**config.mk**
```make
export PLATFORM = ihp-sg13g2
export DESIGN_NAME = bcd_adder_4d
export DESIGN_NICKNAME = d
export VERILOG_FILES = /design/src/rtl/bcd_adder_4d_pkg.sv /design/src/rtl/bcd_digit_add.sv /design/src/rtl/bcd_adder_4d.sv
export SDC_FILE = /design/constraint.sdc
export NUM_CORES = 1
export LEC_CHECK = 0
export ABC_AREA = 1
export ABC_CLOCK_PERIOD_IN_PS = 3020
export BUFFER_PORTS_ARGS = -buffer_cell sg13g2_buf_2
export CORE_UTILIZATION = 53
export CTS_CLUSTER_DIAMETER = 150
export CTS_CLUSTER_SIZE = 7
export DETAILED_ROUTE_END_ITERATION = 12
export PLACE_DENSITY_LB_ADDON = 0.05
export SLEW_MARGIN = 20
export SYNTH_ARGS = -nofsm -noshare
export SYNTH_HDL_FRONTEND = slang
export SYNTH_SLANG_ARGS = --single-unit
```
**constraint.sdc**
```tcl
create_clock -name clk -period 3.02 [get_ports clk]
set_clock_uncertainty 0.05 [all_clocks]
set_input_delay 0.151 -clock clk [delete_from_list [all_inputs] [get_ports clk]]
set_output_delay 0.151 -clock clk [all_outputs]
set_load 0.005 [all_outputs]
```
**src/rtl/bcd_adder_4d_pkg.sv**
```systemverilog
// Shared constants and types for the packed-BCD adder.
package bcd_adder_4d_pkg;

    localparam int BCD_DIGIT_W   = 4;
    localparam int BCD_MAX_DIGIT = 9;
    localparam int BCD_CORR      = 6;

    typedef logic [3:0][BCD_DIGIT_W-1:0] bcd_word_t;

endpackage

```
**src/rtl/bcd_digit_add.sv**
```systemverilog
// Single BCD digit adder: binary sum with +6 decimal correction.
module bcd_digit_add
    import bcd_adder_4d_pkg::*;
(
    input  logic [BCD_DIGIT_W-1:0] a,
    input  logic [BCD_DIGIT_W-1:0] b,
    input  logic                   ci,
    output logic [BCD_DIGIT_W-1:0] digit,
    output logic                   co
);

    logic [BCD_DIGIT_W:0] s;
    logic [BCD_DIGIT_W:0] s_corr;

    always_comb begin
        s      = {1'b0, a} + {1'b0, b} + {{BCD_DIGIT_W{1'b0}}, ci};
        s_corr = s + (BCD_DIGIT_W+1)'(BCD_CORR);
        co     = (s > (BCD_DIGIT_W+1)'(BCD_MAX_DIGIT));
        digit  = co ? s_corr[BCD_DIGIT_W-1:0] : s[BCD_DIGIT_W-1:0];
    end

endmodule

```
**src/rtl/bcd_adder_4d.sv**
```systemverilog
// Ripple packed-BCD adder, c = (a + b) mod 10^DIGITS, registered output.
// Define BCD_ADDER_CHECK_EN to add the err output flagging non-BCD operands.
module bcd_adder_4d
    import bcd_adder_4d_pkg::*;
#(
    parameter int DIGITS = 4
) (
    input  logic                          clk,
    input  logic                          rst_n,
    input  logic                          in_valid,
    input  logic [BCD_DIGIT_W*DIGITS-1:0] a,
    input  logic [BCD_DIGIT_W*DIGITS-1:0] b,
    output logic [BCD_DIGIT_W*DIGITS-1:0] c,
    output logic                          cout,
`ifdef BCD_ADDER_CHECK_EN
    output logic                          err,
`endif
    output logic                          out_valid
);

    localparam int W = BCD_DIGIT_W * DIGITS;

    logic [DIGITS:0] carry;
    logic [W-1:0]    sum;

    assign carry[0] = 1'b0;

    for (genvar i = 0; i < DIGITS; i++) begin : g_digit
        bcd_digit_add u_digit (
            .a     (a[i*BCD_DIGIT_W +: BCD_DIGIT_W]),
            .b     (b[i*BCD_DIGIT_W +: BCD_DIGIT_W]),
            .ci    (carry[i]),
            .digit (sum[i*BCD_DIGIT_W +: BCD_DIGIT_W]),
            .co    (carry[i+1])
        );
    end

    always_ff @(posedge clk or negedge rst_n) begin
        if (!rst_n) begin
            c         <= '0;
            cout      <= 1'b0;
            out_valid <= 1'b0;
        end else begin
            out_valid <= in_valid;
            if (in_valid) begin
                c    <= sum;
                cout <= carry[DIGITS];
            end
        end
    end

`ifdef BCD_ADDER_CHECK_EN
    logic bad;

    always_comb begin
        bad = 1'b0;
        for (int i = 0; i < DIGITS; i++) begin
            if (a[i*BCD_DIGIT_W +: BCD_DIGIT_W] > BCD_DIGIT_W'(BCD_MAX_DIGIT) ||
                b[i*BCD_DIGIT_W +: BCD_DIGIT_W] > BCD_DIGIT_W'(BCD_MAX_DIGIT))
                bad = 1'b1;
        end
    end

    always_ff @(posedge clk or negedge rst_n) begin
        if (!rst_n)
            err <= 1'b0;
        else if (in_valid)
            err <= bad;
    end
`endif

endmodule

```
**ihp-sg13g2_excerpts/config.mk**
```make
# Excerpt of ihp-sg13g2/config.mk
# The design's config.mk overrides what is set with ?=.
export DONT_USE_CELLS += \
sg13g2_lgcp_1 \
sg13g2_sighold \
sg13g2_slgcp_1 \
sg13g2_dfrbp_2
export MIN_ROUTING_LAYER    ?= Metal2
export MAX_ROUTING_LAYER    ?= Metal5
```
**ihp-sg13g2_excerpts/tech.lef**
```lef
# Excerpt of ihp-sg13g2/lef/sg13g2_tech.lef
LAYER Metal2
  TYPE ROUTING ;
  DIRECTION VERTICAL ;
  PITCH 0.48 ;
  WIDTH 0.20 ;
END Metal2
LAYER Metal3
  TYPE ROUTING ;
  DIRECTION HORIZONTAL ;
  PITCH 0.42 ;
  WIDTH 0.20 ;
END Metal3
LAYER Metal4
  TYPE ROUTING ;
  DIRECTION VERTICAL ;
  PITCH 0.48 ;
  WIDTH 0.20 ;
END Metal4
LAYER Metal5
  TYPE ROUTING ;
  DIRECTION HORIZONTAL ;
  PITCH 0.42 ;
  WIDTH 0.20 ;
END Metal5
# Excerpt of ihp-sg13g2/lef/sg13g2_stdcell.lef
SITE CoreSite
  CLASS CORE ;
  SIZE 0.48 BY 3.78 ;
END CoreSite
```
**ihp-sg13g2_excerpts/setRC.tcl**
```tcl
# Excerpt of ihp-sg13g2/setRC.tcl
# kohm/um and pF/um, for estimates until the routed wires are extracted.
set_layer_rc -layer Metal2 -resistance 2.53519E-03 -capacitance 1.69121E-04
set_layer_rc -layer Metal3 -resistance 1.54329E-03 -capacitance 1.82832E-04
set_layer_rc -layer Metal4 -resistance 6.31424E-04 -capacitance 1.66454E-04
set_layer_rc -layer Metal5 -resistance 6.84051E-04 -capacitance 8.57431E-05
set_wire_rc -signal -resistance 2.07259E-03 -capacitance 1.73072E-04
set_wire_rc -clock -resistance 2.48603E-03 -capacitance 1.44812E-04
```
**ihp-sg13g2_excerpts/cells.lib**
```liberty
/* Excerpt of the cell library that the flow read, with its values unchanged. It holds, for a
   selection of cell families, the type with the most total area after synthesis of the first run.
   Some cells of the worst setup path after synthesis of the first run are included. Some of that
   path's arcs have their delay table, with only the index points near the path's slews and loads.
   Where several tables fit an arc's edges, the slowest sets its delay; tables that set no delay on
   this path are left out. Everything else is left out. */
/* ihp-sg13g2/lib/sg13g2_stdcell_typ_1p20V_25C.lib */
library (sg13g2_stdcell_typ_1p20V_25C) {
  delay_model : table_lookup;
  capacitive_load_unit (1,pf);
  leakage_power_unit : "1pW";
  time_unit : "1ns";
  voltage_unit : "1V";
  nom_temperature : 25;
  nom_voltage : 1.2;
  operating_conditions (sg13g2_stdcell_typ_1p20V_25C) {
    process : 1;
    temperature : 25;
    voltage : 1.2;
  }
  lu_table_template (TIMING_DELAY_7x7ds1) {
    variable_1 : input_net_transition;
    variable_2 : total_output_net_capacitance;
  }
  cell (sg13g2_dfrbpq_1) {
    area : 48.9888;
    cell_leakage_power : 510.516;
    pin (Q) {
      direction : "output";
      function : "IQ";
      max_capacitance : 0.3;
    }
    pin (CLK) {
      direction : "input";
      capacitance : 0.00276968;
    }
    pin (D) {
      direction : "input";
      capacitance : 0.00141962;
    }
    pin (RESET_B) {
      direction : "input";
      capacitance : 0.00508666;
    }
    ff (IQ,IQN) {
      clear : "RESET_B'";
      clocked_on : "CLK";
      next_state : "D";
    }
  }
  cell (sg13g2_nand2_2) {
    area : 10.8864;
    cell_leakage_power : 160.595;
    pin (Y) {
      direction : "output";
      function : "!(A*B)";
      max_capacitance : 0.6;
      timing () {
        related_pin : "A";
        timing_sense : negative_unate;
        timing_type : combinational;
        cell_rise (TIMING_DELAY_7x7ds1) {
          index_1 ("0.0186, 0.0966, 0.174");
          index_2 ("0.001, 0.0468");
          values ( \
            "0.0204448, 0.0866931", \
            "0.0389719, 0.129352", \
            "0.0479238, 0.162963" \
          );
        }
        cell_fall (TIMING_DELAY_7x7ds1) {
          index_1 ("0.0186, 0.0966, 0.174");
          index_2 ("0.001, 0.0468");
          values ( \
            "0.027759, 0.128487", \
            "0.0486642, 0.169885", \
            "0.0604594, 0.205843" \
          );
        }
      }
      timing () {
        related_pin : "B";
        timing_sense : negative_unate;
        timing_type : combinational;
        cell_rise (TIMING_DELAY_7x7ds1) {
          index_1 ("0.0186, 0.0966, 0.174");
          index_2 ("0.001, 0.0468");
          values ( \
            "0.0246127, 0.0903247", \
            "0.0487727, 0.133504", \
            "0.0611994, 0.168046" \
          );
        }
        cell_fall (TIMING_DELAY_7x7ds1) {
          index_1 ("0.0186, 0.0966, 0.174");
          index_2 ("0.001, 0.0468");
          values ( \
            "0.0335398, 0.133185", \
            "0.0573555, 0.170153", \
            "0.0707263, 0.201703" \
          );
        }
      }
    }
    pin (A) {
      direction : "input";
      capacitance : 0.00559162;
    }
    pin (B) {
      direction : "input";
      capacitance : 0.00571313;
    }
  }
  cell (sg13g2_o21ai_1) {
    area : 9.072;
    pin (Y) {
      direction : "output";
      function : "!((A1+A2)*B1)";
      max_capacitance : 0.3;
      timing () {
        related_pin : "A1";
        timing_sense : negative_unate;
        timing_type : combinational;
        cell_rise (TIMING_DELAY_7x7ds1) {
          index_1 ("0.0186, 0.0966");
          index_2 ("0.001, 0.0234, 0.039");
          values ( \
            "0.0668415, 0.223627, 0.330984", \
            "0.0953483, 0.256032, 0.363672" \
          );
        }
      }
    }
    pin (A1) {
      direction : "input";
      capacitance : 0.00337155;
    }
    pin (A2) {
      direction : "input";
      capacitance : 0.0033406;
    }
    pin (B1) {
      direction : "input";
      capacitance : 0.00320963;
    }
  }
  cell (sg13g2_xnor2_1) {
    area : 14.5152;
    pin (Y) {
      direction : "output";
      function : "!(A^B)";
      max_capacitance : 0.3;
      timing () {
        related_pin : "B";
        timing_sense : positive_unate;
        timing_type : combinational;
        when : "A";
        cell_rise (TIMING_DELAY_7x7ds1) {
          index_1 ("0.0186, 0.0966, 0.174");
          index_2 ("0.001, 0.0234");
          values ( \
            "0.0680719, 0.134896", \
            "0.100331, 0.168662", \
            "0.121679, 0.190904" \
          );
        }
      }
      timing () {
        related_pin : "B";
        timing_sense : non_unate;
        timing_type : combinational;
        cell_rise (TIMING_DELAY_7x7ds1) {
          index_1 ("0.0186, 0.0966, 0.174");
          index_2 ("0.001, 0.0234");
          values ( \
            "0.04714, 0.18021", \
            "0.0754391, 0.216223", \
            "0.0931871, 0.250497" \
          );
        }
      }
    }
    pin (A) {
      direction : "input";
      capacitance : 0.00562179;
    }
    pin (B) {
      direction : "input";
      capacitance : 0.00508831;
    }
  }
  cell (sg13g2_xor2_1) {
    area : 14.5152;
    cell_leakage_power : 184.817;
    pin (X) {
      direction : "output";
      function : "(A^B)";
      max_capacitance : 0.3;
    }
    pin (A) {
      direction : "input";
      capacitance : 0.00574527;
    }
    pin (B) {
      direction : "input";
      capacitance : 0.00513561;
    }
  }
}
```
After elaboration in Yosys (flattened, before gate mapping)
Cells that the tools add are included.
{"block": "totals", "ff_bits": 18, "in_bits": 35, "output_inout_bits": 18}
{"block": "op_classes", "addsub": 11, "magnitude_cmp": 4, "muxes": 4}
{"cell": "4-bit by 4-bit adder with 5-bit output", "n": 4}
{"cell": "5-bit by 4-bit greater-than comparator with 1-bit output, second input constant", "n": 4}
{"cell": "4-bit by 3-bit adder with 4-bit output, second input constant", "n": 4}
{"cell": "4-bit two-way mux", "n": 4}
{"cell": "5-bit by 1-bit adder with 5-bit output", "n": 3}

Logic depth before layout (Yosys ltp)
Gate-level depths: netlist of the first run.
{"block": "logic_depth", "word_depth": 9, "depth_mapped": 42, "mapped_depth_nobuf": 42}

Modules after synthesis
From an unflattened synthesis of the first run, not the netlist that was laid out.
{"block": "hier_totals", "hier_cells": 222, "hier_area_um2": 2917.6}
{"module": "bcd_adder_4d", "instances": 1, "cells_per_inst": 74, "area_each_um2": 1480.6, "seq_area_each_um2": 881.8}
{"module": "bcd_digit_add", "instances": 4, "cells_per_inst": 37, "area_each_um2": 359.3, "seq_area_each_um2": 0.0}

Worst setup path after synthesis of the first run
OpenSTA, ideal clock, no wires.
{"block": "synth_path", "kind": "input-to-reg", "startpoint": "input b[0]", "endpoint": "register c[13]", "setup_ns": 0.118, "t_arrival_ns": 2.238, "slack_ns": 0.614, "cell_stages": 34, "path_cell_list": "nand2_2 > o21ai_1 > xnor2_1 > nand2_2 > nand2_2 > nand2_2 > nand2_2 > nand2_2 > nand2_2 > nand2_2 > xnor2_1 > nand2_2 > nand2_2 > nand2_2 > nand2_2 > nand2_2 > nand2_2 > nand2_2 > xnor2_1 > nand2_2 > nand2_2 > nand2_2 > nand2_2 > nand2_2 > nand2_2 > nand2_2 > xnor2_1 > nand2_2 > nand2_2 > nand2_2 > nand2_2 > nand2_2 > nand2_2 > nand2_2"}
{"block": "synth_via", "elab_chain_len": 9, "elab_cells_between_ends": 10, "classes_between": "add/sub (5); order compare (4); mux (1)"}
{"element": "start, declared", "line": "bcd_adder_4d.sv:12", "rtl": "input logic [BCD_DIGIT_W*DIGITS-1:0] b,"}
{"element": "4-bit by 4-bit adder with 5-bit output *", "line": "bcd_digit_add.sv:16", "rtl": "s = {1'b0, a} + {1'b0, b} + {{BCD_DIGIT_W{1'b0}}, ci};"}
{"element": "5-bit by 4-bit greater-than comparator with 1-bit output *", "line": "bcd_digit_add.sv:18", "rtl": "co = (s > (BCD_DIGIT_W+1)'(BCD_MAX_DIGIT));"}
{"element": "5-bit by 1-bit adder with 5-bit output *", "line": "bcd_digit_add.sv:16"}
{"element": "5-bit by 4-bit greater-than comparator with 1-bit output *", "line": "bcd_digit_add.sv:18"}
{"element": "5-bit by 1-bit adder with 5-bit output *", "line": "bcd_digit_add.sv:16"}
{"element": "5-bit by 4-bit greater-than comparator with 1-bit output *", "line": "bcd_digit_add.sv:18"}
{"element": "5-bit by 1-bit adder with 5-bit output *", "line": "bcd_digit_add.sv:16"}
{"element": "4-bit by 3-bit adder with 4-bit output or 5-bit by 4-bit greater-than comparator with 1-bit output (tied branches)", "line": "bcd_digit_add.sv:17, bcd_digit_add.sv:18"}
{"element": "4-bit two-way mux *", "line": "bcd_digit_add.sv:19", "rtl": "digit = co ? s_corr[BCD_DIGIT_W-1:0] : s[BCD_DIGIT_W-1:0];"}
{"element": "end signal, assigned", "line": "bcd_adder_4d.sv:46", "rtl": "c <= sum;"}
{"element": "end, declared", "line": "bcd_adder_4d.sv:13", "rtl": "output logic [BCD_DIGIT_W*DIGITS-1:0] c,"}
Mark *: on every way between the ends. The rest lies on a longest branch, timed or not.
A chain may end at the register's enable or synchronous reset.

Final worst setup path of the first run
Same ends and word-level chain as after synthesis.

Use of the excerpt's cells after synthesis of the first run
{"cell": "dfrbpq_1", "n": 18, "area_um2": 881.8}
{"cell": "nand2_2", "n": 42, "area_um2": 457.2}
{"cell": "xor2_1", "n": 15, "area_um2": 217.7}
{"cell": "xnor2_1", "n": 8, "area_um2": 116.1}
{"cell": "o21ai_1", "n": 6, "area_um2": 54.4}
{"cell": "types not in the excerpt (17)", "n": 108, "area_um2": 890.8}
{"cell": "total", "n": 197, "area_um2": 2618.1}

Cell delays on the worst setup path before layout of the first run
OpenSTA, ideal clock, no wires.
{"block": "synth_launch", "kind": "input-to-reg", "input_arrival_ns": 0.1510}
{"cell": "nand2_2", "arc": "B to Y", "edge_in_out": "rise to fall", "input_transition_ns": 0.0000, "output_load_pF": 0.0117, "arc_delay_ns": 0.0504}
{"cell": "o21ai_1", "arc": "A1 to Y", "edge_in_out": "fall to rise", "input_transition_ns": 0.0441, "output_load_pF": 0.0080, "arc_delay_ns": 0.1258}
{"cell": "xnor2_1", "arc": "B to Y", "edge_in_out": "rise to rise", "input_transition_ns": 0.1162, "output_load_pF": 0.0084, "arc_delay_ns": 0.1283}
{"cell": "nand2_2", "arc": "A to Y", "edge_in_out": "rise to fall", "input_transition_ns": 0.1114, "output_load_pF": 0.0116, "arc_delay_ns": 0.0799}
{"cell": "nand2_2", "arc": "B to Y", "edge_in_out": "fall to rise", "input_transition_ns": 0.0614, "output_load_pF": 0.0086, "arc_delay_ns": 0.0505}
{"cell": "nand2_2", "arc": "A to Y", "edge_in_out": "rise to fall", "input_transition_ns": 0.0388, "output_load_pF": 0.0184, "arc_delay_ns": 0.0733}
{"cell": "nand2_2", "arc": "A to Y", "edge_in_out": "fall to rise", "input_transition_ns": 0.0683, "output_load_pF": 0.0057, "arc_delay_ns": 0.0406}
{"cell": "nand2_2", "arc": "A to Y", "edge_in_out": "rise to fall", "input_transition_ns": 0.0370, "output_load_pF": 0.0106, "arc_delay_ns": 0.0547}
{"cell": "nand2_2", "arc": "A to Y", "edge_in_out": "fall to rise", "input_transition_ns": 0.0465, "output_load_pF": 0.0057, "arc_delay_ns": 0.0347}
{"cell": "nand2_2", "arc": "A to Y", "edge_in_out": "rise to fall", "input_transition_ns": 0.0371, "output_load_pF": 0.0106, "arc_delay_ns": 0.0548}
{"cell": "xnor2_1", "arc": "B to Y", "edge_in_out": "fall to rise", "input_transition_ns": 0.0465, "output_load_pF": 0.0080, "arc_delay_ns": 0.0994}
{"cell": "nand2_2", "arc": "A to Y", "edge_in_out": "rise to fall", "input_transition_ns": 0.1032, "output_load_pF": 0.0116, "arc_delay_ns": 0.0782}
{"cell": "[10 not listed]"}
{"cell": "nand2_2", "arc": "A to Y", "edge_in_out": "fall to rise", "input_transition_ns": 0.0566, "output_load_pF": 0.0057, "arc_delay_ns": 0.0374}
{"cell": "nand2_2", "arc": "A to Y", "edge_in_out": "rise to fall", "input_transition_ns": 0.0370, "output_load_pF": 0.0106, "arc_delay_ns": 0.0547}
{"cell": "nand2_2", "arc": "A to Y", "edge_in_out": "fall to rise", "input_transition_ns": 0.0465, "output_load_pF": 0.0057, "arc_delay_ns": 0.0347}
{"cell": "nand2_2", "arc": "A to Y", "edge_in_out": "rise to fall", "input_transition_ns": 0.0371, "output_load_pF": 0.0106, "arc_delay_ns": 0.0548}
{"cell": "xnor2_1", "arc": "B to Y", "edge_in_out": "fall to rise", "input_transition_ns": 0.0465, "output_load_pF": 0.0086, "arc_delay_ns": 0.1034}
{"cell": "nand2_2", "arc": "A to Y", "edge_in_out": "rise to fall", "input_transition_ns": 0.1082, "output_load_pF": 0.0116, "arc_delay_ns": 0.0793}
{"cell": "nand2_2", "arc": "B to Y", "edge_in_out": "fall to rise", "input_transition_ns": 0.0610, "output_load_pF": 0.0115, "arc_delay_ns": 0.0552}
{"cell": "nand2_2", "arc": "A to Y", "edge_in_out": "rise to fall", "input_transition_ns": 0.0443, "output_load_pF": 0.0083, "arc_delay_ns": 0.0519}
{"cell": "nand2_2", "arc": "A to Y", "edge_in_out": "fall to rise", "input_transition_ns": 0.0427, "output_load_pF": 0.0114, "arc_delay_ns": 0.0429}
{"cell": "nand2_2", "arc": "A to Y", "edge_in_out": "rise to fall", "input_transition_ns": 0.0392, "output_load_pF": 0.0055, "arc_delay_ns": 0.0437}
{"cell": "nand2_2", "arc": "A to Y", "edge_in_out": "fall to rise", "input_transition_ns": 0.0328, "output_load_pF": 0.0057, "arc_delay_ns": 0.0310}
{"cell": "nand2_2", "arc": "A to Y", "edge_in_out": "rise to fall", "input_transition_ns": 0.0267, "output_load_pF": 0.0014, "arc_delay_ns": 0.0309}
{"block": "synth_path_end", "t_arrival_ns": 2.2384, "t_required_ns": 2.8525, "slack_ns": 0.6141}

==> impl_results.md, run 1 <==
- Status: completed
- Synthesized cell area: between 2000 and 3000 µm²
- Die Area: roughly 11000 µm²
- GRT Total Usage: under 10%
- Simple-gate portion of the synthesized area: between 30% and 40%
- Largest stage delay on the critical path: 0.16 ns
- Hold_buf cts: 0
- Top post-synthesis cells by area: dfrbpq_1, nand2_2, nand2_1
- Routed Antenna Nets: 0
- Drc violations: 0
- Final Hold Vio Count: 0
- Sequential fraction of the synthesis area: 33.68%
- Mapped Nets: 232
- TritonRoute pass-1 iters: 4
- Pins over their fanout limit: 0
- Flop pwr share: between 50% and 60%
- P&R area growth vs syn: 21.14%
- Final Slew Violations: 0
- Worst Setup Start Kind: input port
- Power per Cell Area: around 240 nW/µm²
- Largest net degree at the start of global routing: 9
- Internal: between 0.5 and 0.6 mW
- Number of fill cells: between 200 and 300
- Die W: about 110 µm
- Clock root cell: buf_4
- CP Max Fanout: 4
- Post-synthesis mux area share: less than 1%
- CTS Sinks: 18
- Clk buf depth: 2
- Top cell by count, worst path: nand2_2
- Rows: 18
- Min Clock Period, post-route: around 2.6 ns
- Yosys cell types: 22
- Largest family of logic cells by synthesized area: simple AND/OR/NAND/NOR gates
- GPL Wtd Cong: between 0.4 and 0.5
- Clock share of power: between 10% and 20%
- # Taps: 0
- Die Ht: about 110 µm
- Antenna diode instance count: 0
- Port buffer count: between 50 and 60
- Sw Ratio: 26.22%
- DRT iter0 DRCs: 63
- Total power: about 0.76 mW
- Count of buffer and inverter cells on the critical path: 1
- Slew @ Worst Pin: around 0.24 ns
- First-pass GRT wire length: ~7600 µm
- Layout cell share with drive strength beyond 1: just over 40%
- Core ar.: roughly 4700 µm²
- Cell count after synthesis: between 150 and 200
- CTS tree: built
- Count of final setup violators: 0
- Crit. End Element: register
- Starting Density: 55.29%
- Avg Inst Size Synth: approximately 13 µm²
- Maximum VDD drop: 0.004648 V
- CP max stage cell: xnor2_1
- Crit path max-delay family: simple AND/OR/NAND/NOR gates
- Leak Pwr: approximately 120 nW
- Xor/xnor cell area share of the yosys netlist: around an eighth
- Switching power total: about 0.2 mW
- Register bit total from synthesis: 18
- Clock Pin Slew Worst Setup and Hold Paths: roughly 0.04 ns
- Antenna violations before repair: 0
- Post-CTS Setup Repair Bufs: 0
- Via density: about 5.2
- CP Data Required Time: just over 3 ns
- Max-cap violations: 0
- Skew-Pair Late Insertion Delay: roughly 0.18 ns
- Vias in the first global route: 1335
- Fmax: between 300 and 400 MHz
- DR WL/cell: 18.08 µm
- Synth top area share: about a third
- Compound-cell area share of the yosys netlist: between 10% and 20%
- Resized cells post-CTS: 0
- Ratio of final minimum period to clock period: 84.97%
- Largest area contributor in the synthesized netlist: dfrbpq_1
- Combinational power share: 31.2%
- Multi-input gate area in the final layout: between 1500 and 2000 µm²
- Final wirelength: 4683 µm
- GRT overflow: 0
- IO Pins: 53
- CTS H-Tree Depth: 2
- WS Path Type: input port to register
- Total CTS buffers: 5
- HPWL Detailed: between 4000 and 5000 µm
- Register area: between 800 and 900 µm²
- Nets@finish: about 300
- Routed via count: 1335
- Relative slew slack: about nine tenths
- Worst Path Arrival: 2.59 ns
- RSZ-0062 raised after global routing: no
- Setup TNS: 0 ns
- Synth warnings: 1
- HP Class: input port to register
[cells in the mapped netlist]
cell type	count
nand2_2	42
nand2_1	33
nor2_1	20
dfrbpq_1	18
inv_1	17
xor2_1	15
a21oi_1	10
xnor2_1	8
nand3_1	7
o21ai_1	6
a21oi_2	4
a21o_1	3
a22oi_1	3
nand2b_1	3
and2_2	1
buf_1	1
buf_4	1
buf_8	1
inv_2	1
inv_4	1
mux2_1	1
nor2_2	1
[layer usage]
layer / vias to the layer above / routed length, µm / track usage, %
Metal5: - / 0 / 0
Metal4: 0 / 142 / 0
Metal3: 30 / 1852 / 9.079
Metal2: 553 / 2688 / 16.22
Metal1: 752 / - / -
[cells in the final DEF (no fill, tap or decap), drive strengths merged]
| cell | netlist | routed |
|---|---|---|
| a21o | 3 | 3 |
| a21oi | 14 | 14 |
| a22oi | 3 | 3 |
| and2 | 1 | 1 |
| buf | 3 | 63 |
| dfrbpq | 18 | 18 |
| inv | 19 | 21 |
| mux2 | 1 | 1 |
| nand2 | 75 | 75 |
| nand2b | 3 | 3 |
| nand3 | 7 | 7 |
| nor2 | 21 | 21 |
| o21ai | 6 | 6 |
| xnor2 | 8 | 8 |
| xor2 | 15 | 15 |
[state kept, by name, summed over array words and instances (netlist names)]
register	count
c	16
out_valid	1
cout	1
[power groups by stage]
stage	registers (mW)	logic [mW]	clock network, mW
floorplan	0.408	0.153	0
global placement	0.409	0.233	0
detailed placement	0.409	0.241	0
CTS	0.407	0.241	0.120
global route	0.412	0.267	0.130
finish	0.406	0.238	0.117
[cell families (layout without fill, tap and decap cells)]
group	after synthesis	count (layout)
buffers and inverters	22	84
muxes	1	1
DFF	18	18
and+or+nand+nor	107	107
AOI/OAI and AO/OA	26	26
xor gates and xnor gates	23	23
[worst paths after layout]
path                                   startpoint             endpoint  slack, ns  cells past startpoint
worst max register to register   c[0]$_DFFE_PN0P_     c[0]$_DFFE_PN0P_       2.54                      2
worst min-delay path                     in_valid  out_valid$_DFF_PN0_       0.03                      1
max in group asynchronous                   rst_n  out_valid$_DFF_PN0_       2.51                      2
min in group asynchronous                   rst_n    c[13]$_DFFE_PN0P_       0.10                      1
worst min register to register  c[11]$_DFFE_PN0P_    c[11]$_DFFE_PN0P_       0.24                      2
worst max-delay path                         b[0]    c[13]$_DFFE_PN0P_       0.45                     35
[cell type report]
cell class | count | share of cell area, %
Multi-Input combinational cell | 157 | 49.83
Sequential cell | 18 | 27.80
Timing Repair Buffer | 58 | 16.25
Inverter | 19 | 3.490
Clock buffer | 5 | 2.288
Clock inverter | 2 | 0.3432
[metrics by stage]
step / hold WS (ns) / worst slack, ns / instance area [µm²] / std cells / utilization (%)
2_1_floorplan: 0.1332 / 0.6141 / 2618 / 197 / -
3_3_place_gp: 0.2188 / 0.3627 / 3088 / 252 / 65.21
3_5_place_dp: 0.2175 / 0.2573 / 3088 / 252 / 65.21
4_1_cts: 0.02321 / 0.4461 / 3172 / 259 / 66.97
5_1_grt: 0.02107 / 0.1909 / 3172 / 259 / 66.97
6_report: 0.02852 / 0.4540 / 3172 / 259 / 66.97
No activity file was read; power rests on OpenSTA's default activity.
==> inputs of run 2 (changes only) <==
- ABC_CLOCK_PERIOD_IN_PS: 3020 -> 2500
- clock period: 3.02 -> 2.5 ns (I/O delays scaled with it)
==> run 2 against run 1 <==
Non-clock buffer count up 19. Sequential share of layout area down 1.5 points. Core utilization up 3.9 points. Global-route usage up 0.29 points. Sequential cell count unchanged. Clock-buffer cell count unchanged. Register-to-register slack worse by 0.54 ns. Total power up 24%. Wire length up 5.3%. Die area unchanged. Clock power up 20%. Largest cell class unchanged.
==> impl_results.md, run 2 (synthesis results as in run 1) <==
- Status: completed
- Worst Setup Start Kind: input port
- HP Class: input port to asynchronous set/reset pin
- Final Hold Vio Count: 0
- P&R area growth vs syn: 28.27%
- Layout cell share with drive strength beyond 1: 39.57%
- Port buffer count: 52
- Skew-Pair Late Insertion Delay: 0.18 ns
- Routed via count: about 1400
- TritonRoute pass-1 iters: 4
- Top Registers: c: 16 flops, cout: 1 flops, out_valid: 1 flops
- Most frequent cells in the layout: buf_2, nand2_2, nand2_1, buf_1, nor2_1
- Die Area: between 10000 and 15000 µm²
- Pins over their fanout limit: 0
- Count of final setup violators: 0
- Leak Pwr: between 100 and 150 nW
- DP Area: around 3200 µm²
- Placed insts: 263
- Max-cap violations: 0
- Final Slew Violations: 0
- GRT Total Usage: 6.384%
- Fin area: between 3000 and 4000 µm²
- CTS tree: built
- Min Clock Period, post-route: roughly 2.4 ns
- Slew @ Worst Pin: 0.2279 ns
- CTS Sinks: 18
- IO Pins: 53
- Die W: ~110 µm
- Count of buffer and inverter cells on the critical path: 2
- CTS H-Tree Depth: 2
- GPL Wtd Cong: between 0.4 and 0.5
- Clock Pin Slew Worst Setup and Hold Paths: 0.04 ns
- Antenna violations before repair: 0
- Largest Register: c
- Maximum VDD drop: between 0.002 and 0.0025 V
- Antenna diode instance count: 0
- Fin Hold WS: about 0.080 ns
- Crit path max-delay family: simple AND/OR/NAND/NOR gates
- Worst R2R End: c[2]$_DFFE_PN0P_
- Final wirelength: roughly 4900 µm
- Crit. End Element: register
- Nets@finish: around 310
- Most common cell after layout, fill and taps aside: buf_2
- Number of fill cells: 255
- Largest net degree at the start of global routing: 9
- CP Max Fanout: 3
- Rows: 18
- Worst r2r src: c[2]$_DFFE_PN0P_
- Top cell by count, worst path: nand2_2
- Setup TNS: 0 ns
- HPWL Detailed: 4285 µm
- Starting Density: about 55%
- CP max stage cell: o21ai_1
- Routed Antenna Nets: 0
- Core ar.: 4736 µm²
- Largest stage delay on the critical path: approximately 0.13 ns
- Vias in the first global route: roughly 1400
- Via density: ~5.0
- DRT iter0 DRCs: 60
- Finished Layout Cells: about 280
- Drc violations: 0
- Relative slew slack: approximately nine tenths
- DR WL/cell: ~18 µm
- Worst Path Arrival: around 2.4 ns
- R2R cell count: 2
- # Taps: 0
- RSZ-0062 raised after global routing: yes
- Clk buf depth: 2
- Fmax: about 420 MHz
- GRT overflow: 0
- Die Ht: roughly 110 µm
- Total CTS buffers: 5
- Power per Cell Area: between 200 and 300 nW/µm²
- Ratio of final minimum period to clock period: between 90% and 100%
- WS Path Type: input port to register
- Clock root cell: buf_4
- First-pass GRT wire length: 7812 µm
- Worst reg2reg setup slack: about 2 ns
- Max reg flops: 16
- CP Data Required Time: ~2.5 ns
==> run 2: changes by cell type in the layout (fill, tap and decap cells not counted), sizes merged <==
cell / previous run / this run
buf: 63 / 81
dlygate4sd3: 0 / 1
==> run 2: area by class of cell <==
type                            instances  area (µm²)  area share, %
Multi-Input combinational cell        157        1591          47.38
Sequential cell                        18       881.8          26.26
Inverter                               19       110.7          3.296
Clock inverter                          2       10.89         0.3241
Clock buffer                            5       72.58          2.161
Timing Repair Buffer                   77       691.3          20.58
==> run 2: worst max path at each step <==
stage | depth (start not counted) | to | slack [ns] | start
6_report | 38 | cout$_DFFE_PN0P_ | 0.11 | a[0]
5_1_grt | 39 | c[13]$_DFFE_PN0P_ | -0.11 | a[1]
4_1_cts | 40 | c[13]$_DFFE_PN0P_ | 0.11 | b[0]
3_5_place_dp | 40 | c[13]$_DFFE_PN0P_ | -0.08 | b[0]
3_3_place_gp | 36 | c[13]$_DFFE_PN0P_ | 0.02 | b[0]
2_1_floorplan | 34 | c[13]$_DFFE_PN0P_ | 0.12 | b[0]
==> run 2: metal layers <==
metal / part of all wire [%] / up-vias / track usage, % / wire [µm]
Metal1: - / 786 / - / -
Metal4: 1.3 / 0 / 0 / 66
Metal5: 0 / - / 0 / 0
Metal2: 59 / 576 / 17.11 / 2933
Metal3: 39 / 16 / 9.411 / 1932
==> run 2: what timing repair did <==
action	in CTS	in global routing
setup endpoints to repair	0	4
hold buffers	1	0
resized for setup	0	5
endpoints found under the hold margin	1	0
setup buffers	0	7
==> run 2: metrics by stage <==
step                setup WS (ns)  total power [mW]  util, %
detailed placement       -0.08055            0.8015    66.90
global route              -0.1094             1.004    70.92
finish                     0.1125            0.9465    70.92
global placement          0.01546            0.7881    66.90
CTS                        0.1106            0.9446    69.00
floorplan                  0.1201            0.6767        -
==> run 2: worst reg2reg max path, delay by kind of cell (launching register included) <==
family,cells,stage delay (ns)
flip-flops,1,0.19
AO/OA/AOI/OAI,1,0.09
buffers and inverters,1,0.03
==> run 2: power by group <==
group	internal [mW]	switching, mW
clock network	0.0757	0.0638
registers	0.469	0.0207
logic	0.151	0.166
total	0.696	0.250
==> inputs of run 3 (changes only) <==
- CORE_UTILIZATION: 53 -> 54
- SYNTH_HIERARCHICAL: unset -> 1
==> run 3 against run 2 <==
The flow now finishes with violations (setup timing). Total power grew 24%. Non-clock buffer count rose by 60. Sequential cell count is the same. Critical path type unchanged. Critical endpoint is now c[13]$_DFFE_PN0P_.
==> impl_results.md, run 3 <==
- Status: complete, but fails checks
- Failing checks: setup timing
- WS Path Type: input port to register
- Maximum VDD drop: between 0.002 and 0.0025 V
- Register bit total from synthesis: 18
- Final wirelength: between 6000 and 7000 µm
- Hold_buf cts: 0
- Count of final setup violators: 5
- Clock Pin Slew Worst Setup and Hold Paths: approximately 0.040 ns
- Top FF cell, synth: dfrbpq_1
- Clock root cell: buf_4
- Leak Pwr: between 90 and 100 nW
- TritonRoute pass-1 iters: 4
- RSZ-0062 raised after global routing: yes
- GRT Total Usage: under 10%
- Avg Inst Size Synth: approximately 13 µm²
- Worst Setup Start Kind: input port
- Cell count after synthesis: between 200 and 250
- First-pass GRT wire length: 10130 µm
- Synth top area share: slightly above 30%
- Pins over their fanout limit: 0
- # Taps: 0
- GRT overflow: 0
- Worst Path Arrival: ~2.8 ns
- Finished Layout Cells: ~360
- Min Clock Period, post-route: 2.743 ns
- Max reg flops: 16
- Rows: 19
- Clk buf depth: 2
- Number of cells on the worst hold path: 1
- Final Util: approximately four fifths
- Crit. End Element: register
- P&R area growth vs syn: 44.22%
- Crit path depth: 40
- Most common cell in the netlist: nand2_1
- Drc violations: 0
- CTS tree: built
- Routed via count: around 1700
- Top cell by count, worst path: nand2_2
- HPWL Detailed: 4151 µm
- Count of buffer and inverter cells on the critical path: 4
- Routed Antenna Nets: 0
- Relative slew slack: just over 90%
- Yosys cell types: 18
- Most frequent cells in the layout: buf_1, nand2_1, nand2_2, buf_2, dfrbpq_1
- Antenna violations before repair: 0
- Register area: roughly 880 µm²
- Port buffer count: 52
- DRT iter0 DRCs: 88
- Skew-Pair Late Insertion Delay: about 0.18 ns
- Most common cell after layout, fill and taps aside: buf_1
- Placed insts: about 310
- Total CTS buffers: 5
- Ratio of final minimum period to clock period: 109.7%
- Crit path max-delay family: simple AND/OR/NAND/NOR gates
- R2R cell count: 2
- CP Max Fanout: 3
- Largest area contributor in the synthesized netlist: dfrbpq_1
- Nets@finish: 398
- Mapped Nets: between 200 and 300
- Number of fill cells: 236
- Die W: about 110 µm
- Metal4 GRT Util: about 1.1%
- Largest Register: c
- IO Pins: 53
- Slew @ Worst Pin: around 0.24 ns
- Grt Metal2 use: between 20% and 30%
- Synth top cells by count: nand2_1, nand2_2, dfrbpq_1
- CP max stage cell: nand3_1
- Critical path launch point: b[1]
- Antenna diode instance count: 0
- Multi-input gate area in the final layout: between 1500 and 2000 µm²
- Core ar.: between 5000 and 6000 µm²
- Top Registers: c: 16 flops, cout: 1 flops, out_valid: 1 flops
- Sequential fraction of the synthesis area: approximately 30%
- Largest net degree at the start of global routing: 9
- Fin area: between 4000 and 5000 µm²
- Die Ht: approximately 110 µm
- Starting Density: around 56%
- HP Class: input port to register
- Busiest grt layer: Metal2
- Setup TNS: -0.9261 ns
- Final Hold Vio Count: 0
- Power per Cell Area: 278.4 nW/µm²
- Vias in the first global route: about 1700
- GPL Wtd Cong: just under 0.5
- DR WL/cell: 18.11 µm
- Layout cell share with drive strength beyond 1: 39.94%
- Synth warnings: 7
- DP Area: approximately 3600 µm²
- Via density: 4.791
- Fin Hold WS: around 0.078 ns
- Fmax: approximately 360 MHz
- Worst slack at placement: -0.2915 ns
- Max-cap violations: 0
- CTS H-Tree Depth: 2
- CTS Sinks: 18
- Top post-synthesis cells by area: dfrbpq_1, nand2_1, nand2_2
- Synthesized cell area: just under 3000 µm²
- Largest stage delay on the critical path: 0.12 ns
- Total power: around 1.2 mW
- Die Area: 11770 µm²
- Hold_sp: in_valid
- Final worst setup slack: -0.2427 ns
- Final Slew Violations: 0
- Worst r2r src: c[3]$_DFFE_PN0P_
- CP Data Required Time: 2.52 ns
- GR Util Metal3: under 10%
[run 3: cell count changes after synthesis, sizes merged, moves of 2 or more]
cell / delta
xnor2: +4
a21oi: -10
nor2: -17
nand3: -3
nand2: +48
o21ai: -2
a21o: -3
inv: +2
nor2b: +8
a22oi: -3
[run 3: path summary, 6_finish.rpt]
check | endpoint | slack, ns
max reg2reg | c[3]$_DFFE_PN0P_ | 2.00
min in group asynchronous | c[15]$_DFFE_PN0P_ | 0.09
min | out_valid$_DFF_PN0_ | 0.08
min reg2reg | c[12]$_DFFE_PN0P_ | 0.24
max | c[13]$_DFFE_PN0P_ | -0.24
max in group asynchronous | c[4]$_DFFE_PN0P_ | 2.01
[run 3: what timing repair did]
action	CTS	global route
gates cloned	0	0
resized for setup	4	19
setup endpoints to repair	4	8
pin swaps	5	14
setup buffers	55	8
[run 3: layout make-up]
class	instances	share of cell area, %
Inverter	21	4.269
Clock inverter	2	0.2587
Timing Repair Buffer	137	30.27
Clock buffer	5	1.725
Multi-Input combinational cell	179	42.35
Tie cell	1	0.1725
Sequential cell	18	20.96
[run 3: logic make-up (layout without fill, tap and decap cells)]
logic type	after synthesis	count (layout)	share of synthesized area (%)
xor gates and xnor gates	28	28	13.93
DFF	18	18	30.22
AOI/OAI and AO/OA	8	8	2.488
buffers and inverters	24	165	10.07
other	1	1	0.2488
and+or+nand+nor	143	143	43.03
[run 3: per-layer routing]
metal | vias up | share of wire [%] | wire [µm]
Metal5 | - | 0.18 | 12
Metal4 | 2 | 8.0 | 523
Metal3 | 64 | 34 | 2222
Metal2 | 713 | 58 | 3815
Metal1 | 960 | - | -
[run 3: where the power goes]
group          total (mW)  internal (mW)  switching, mW
sequential          0.516          0.486         0.0294
combinational       0.513          0.270          0.244
clock               0.142         0.0758         0.0665
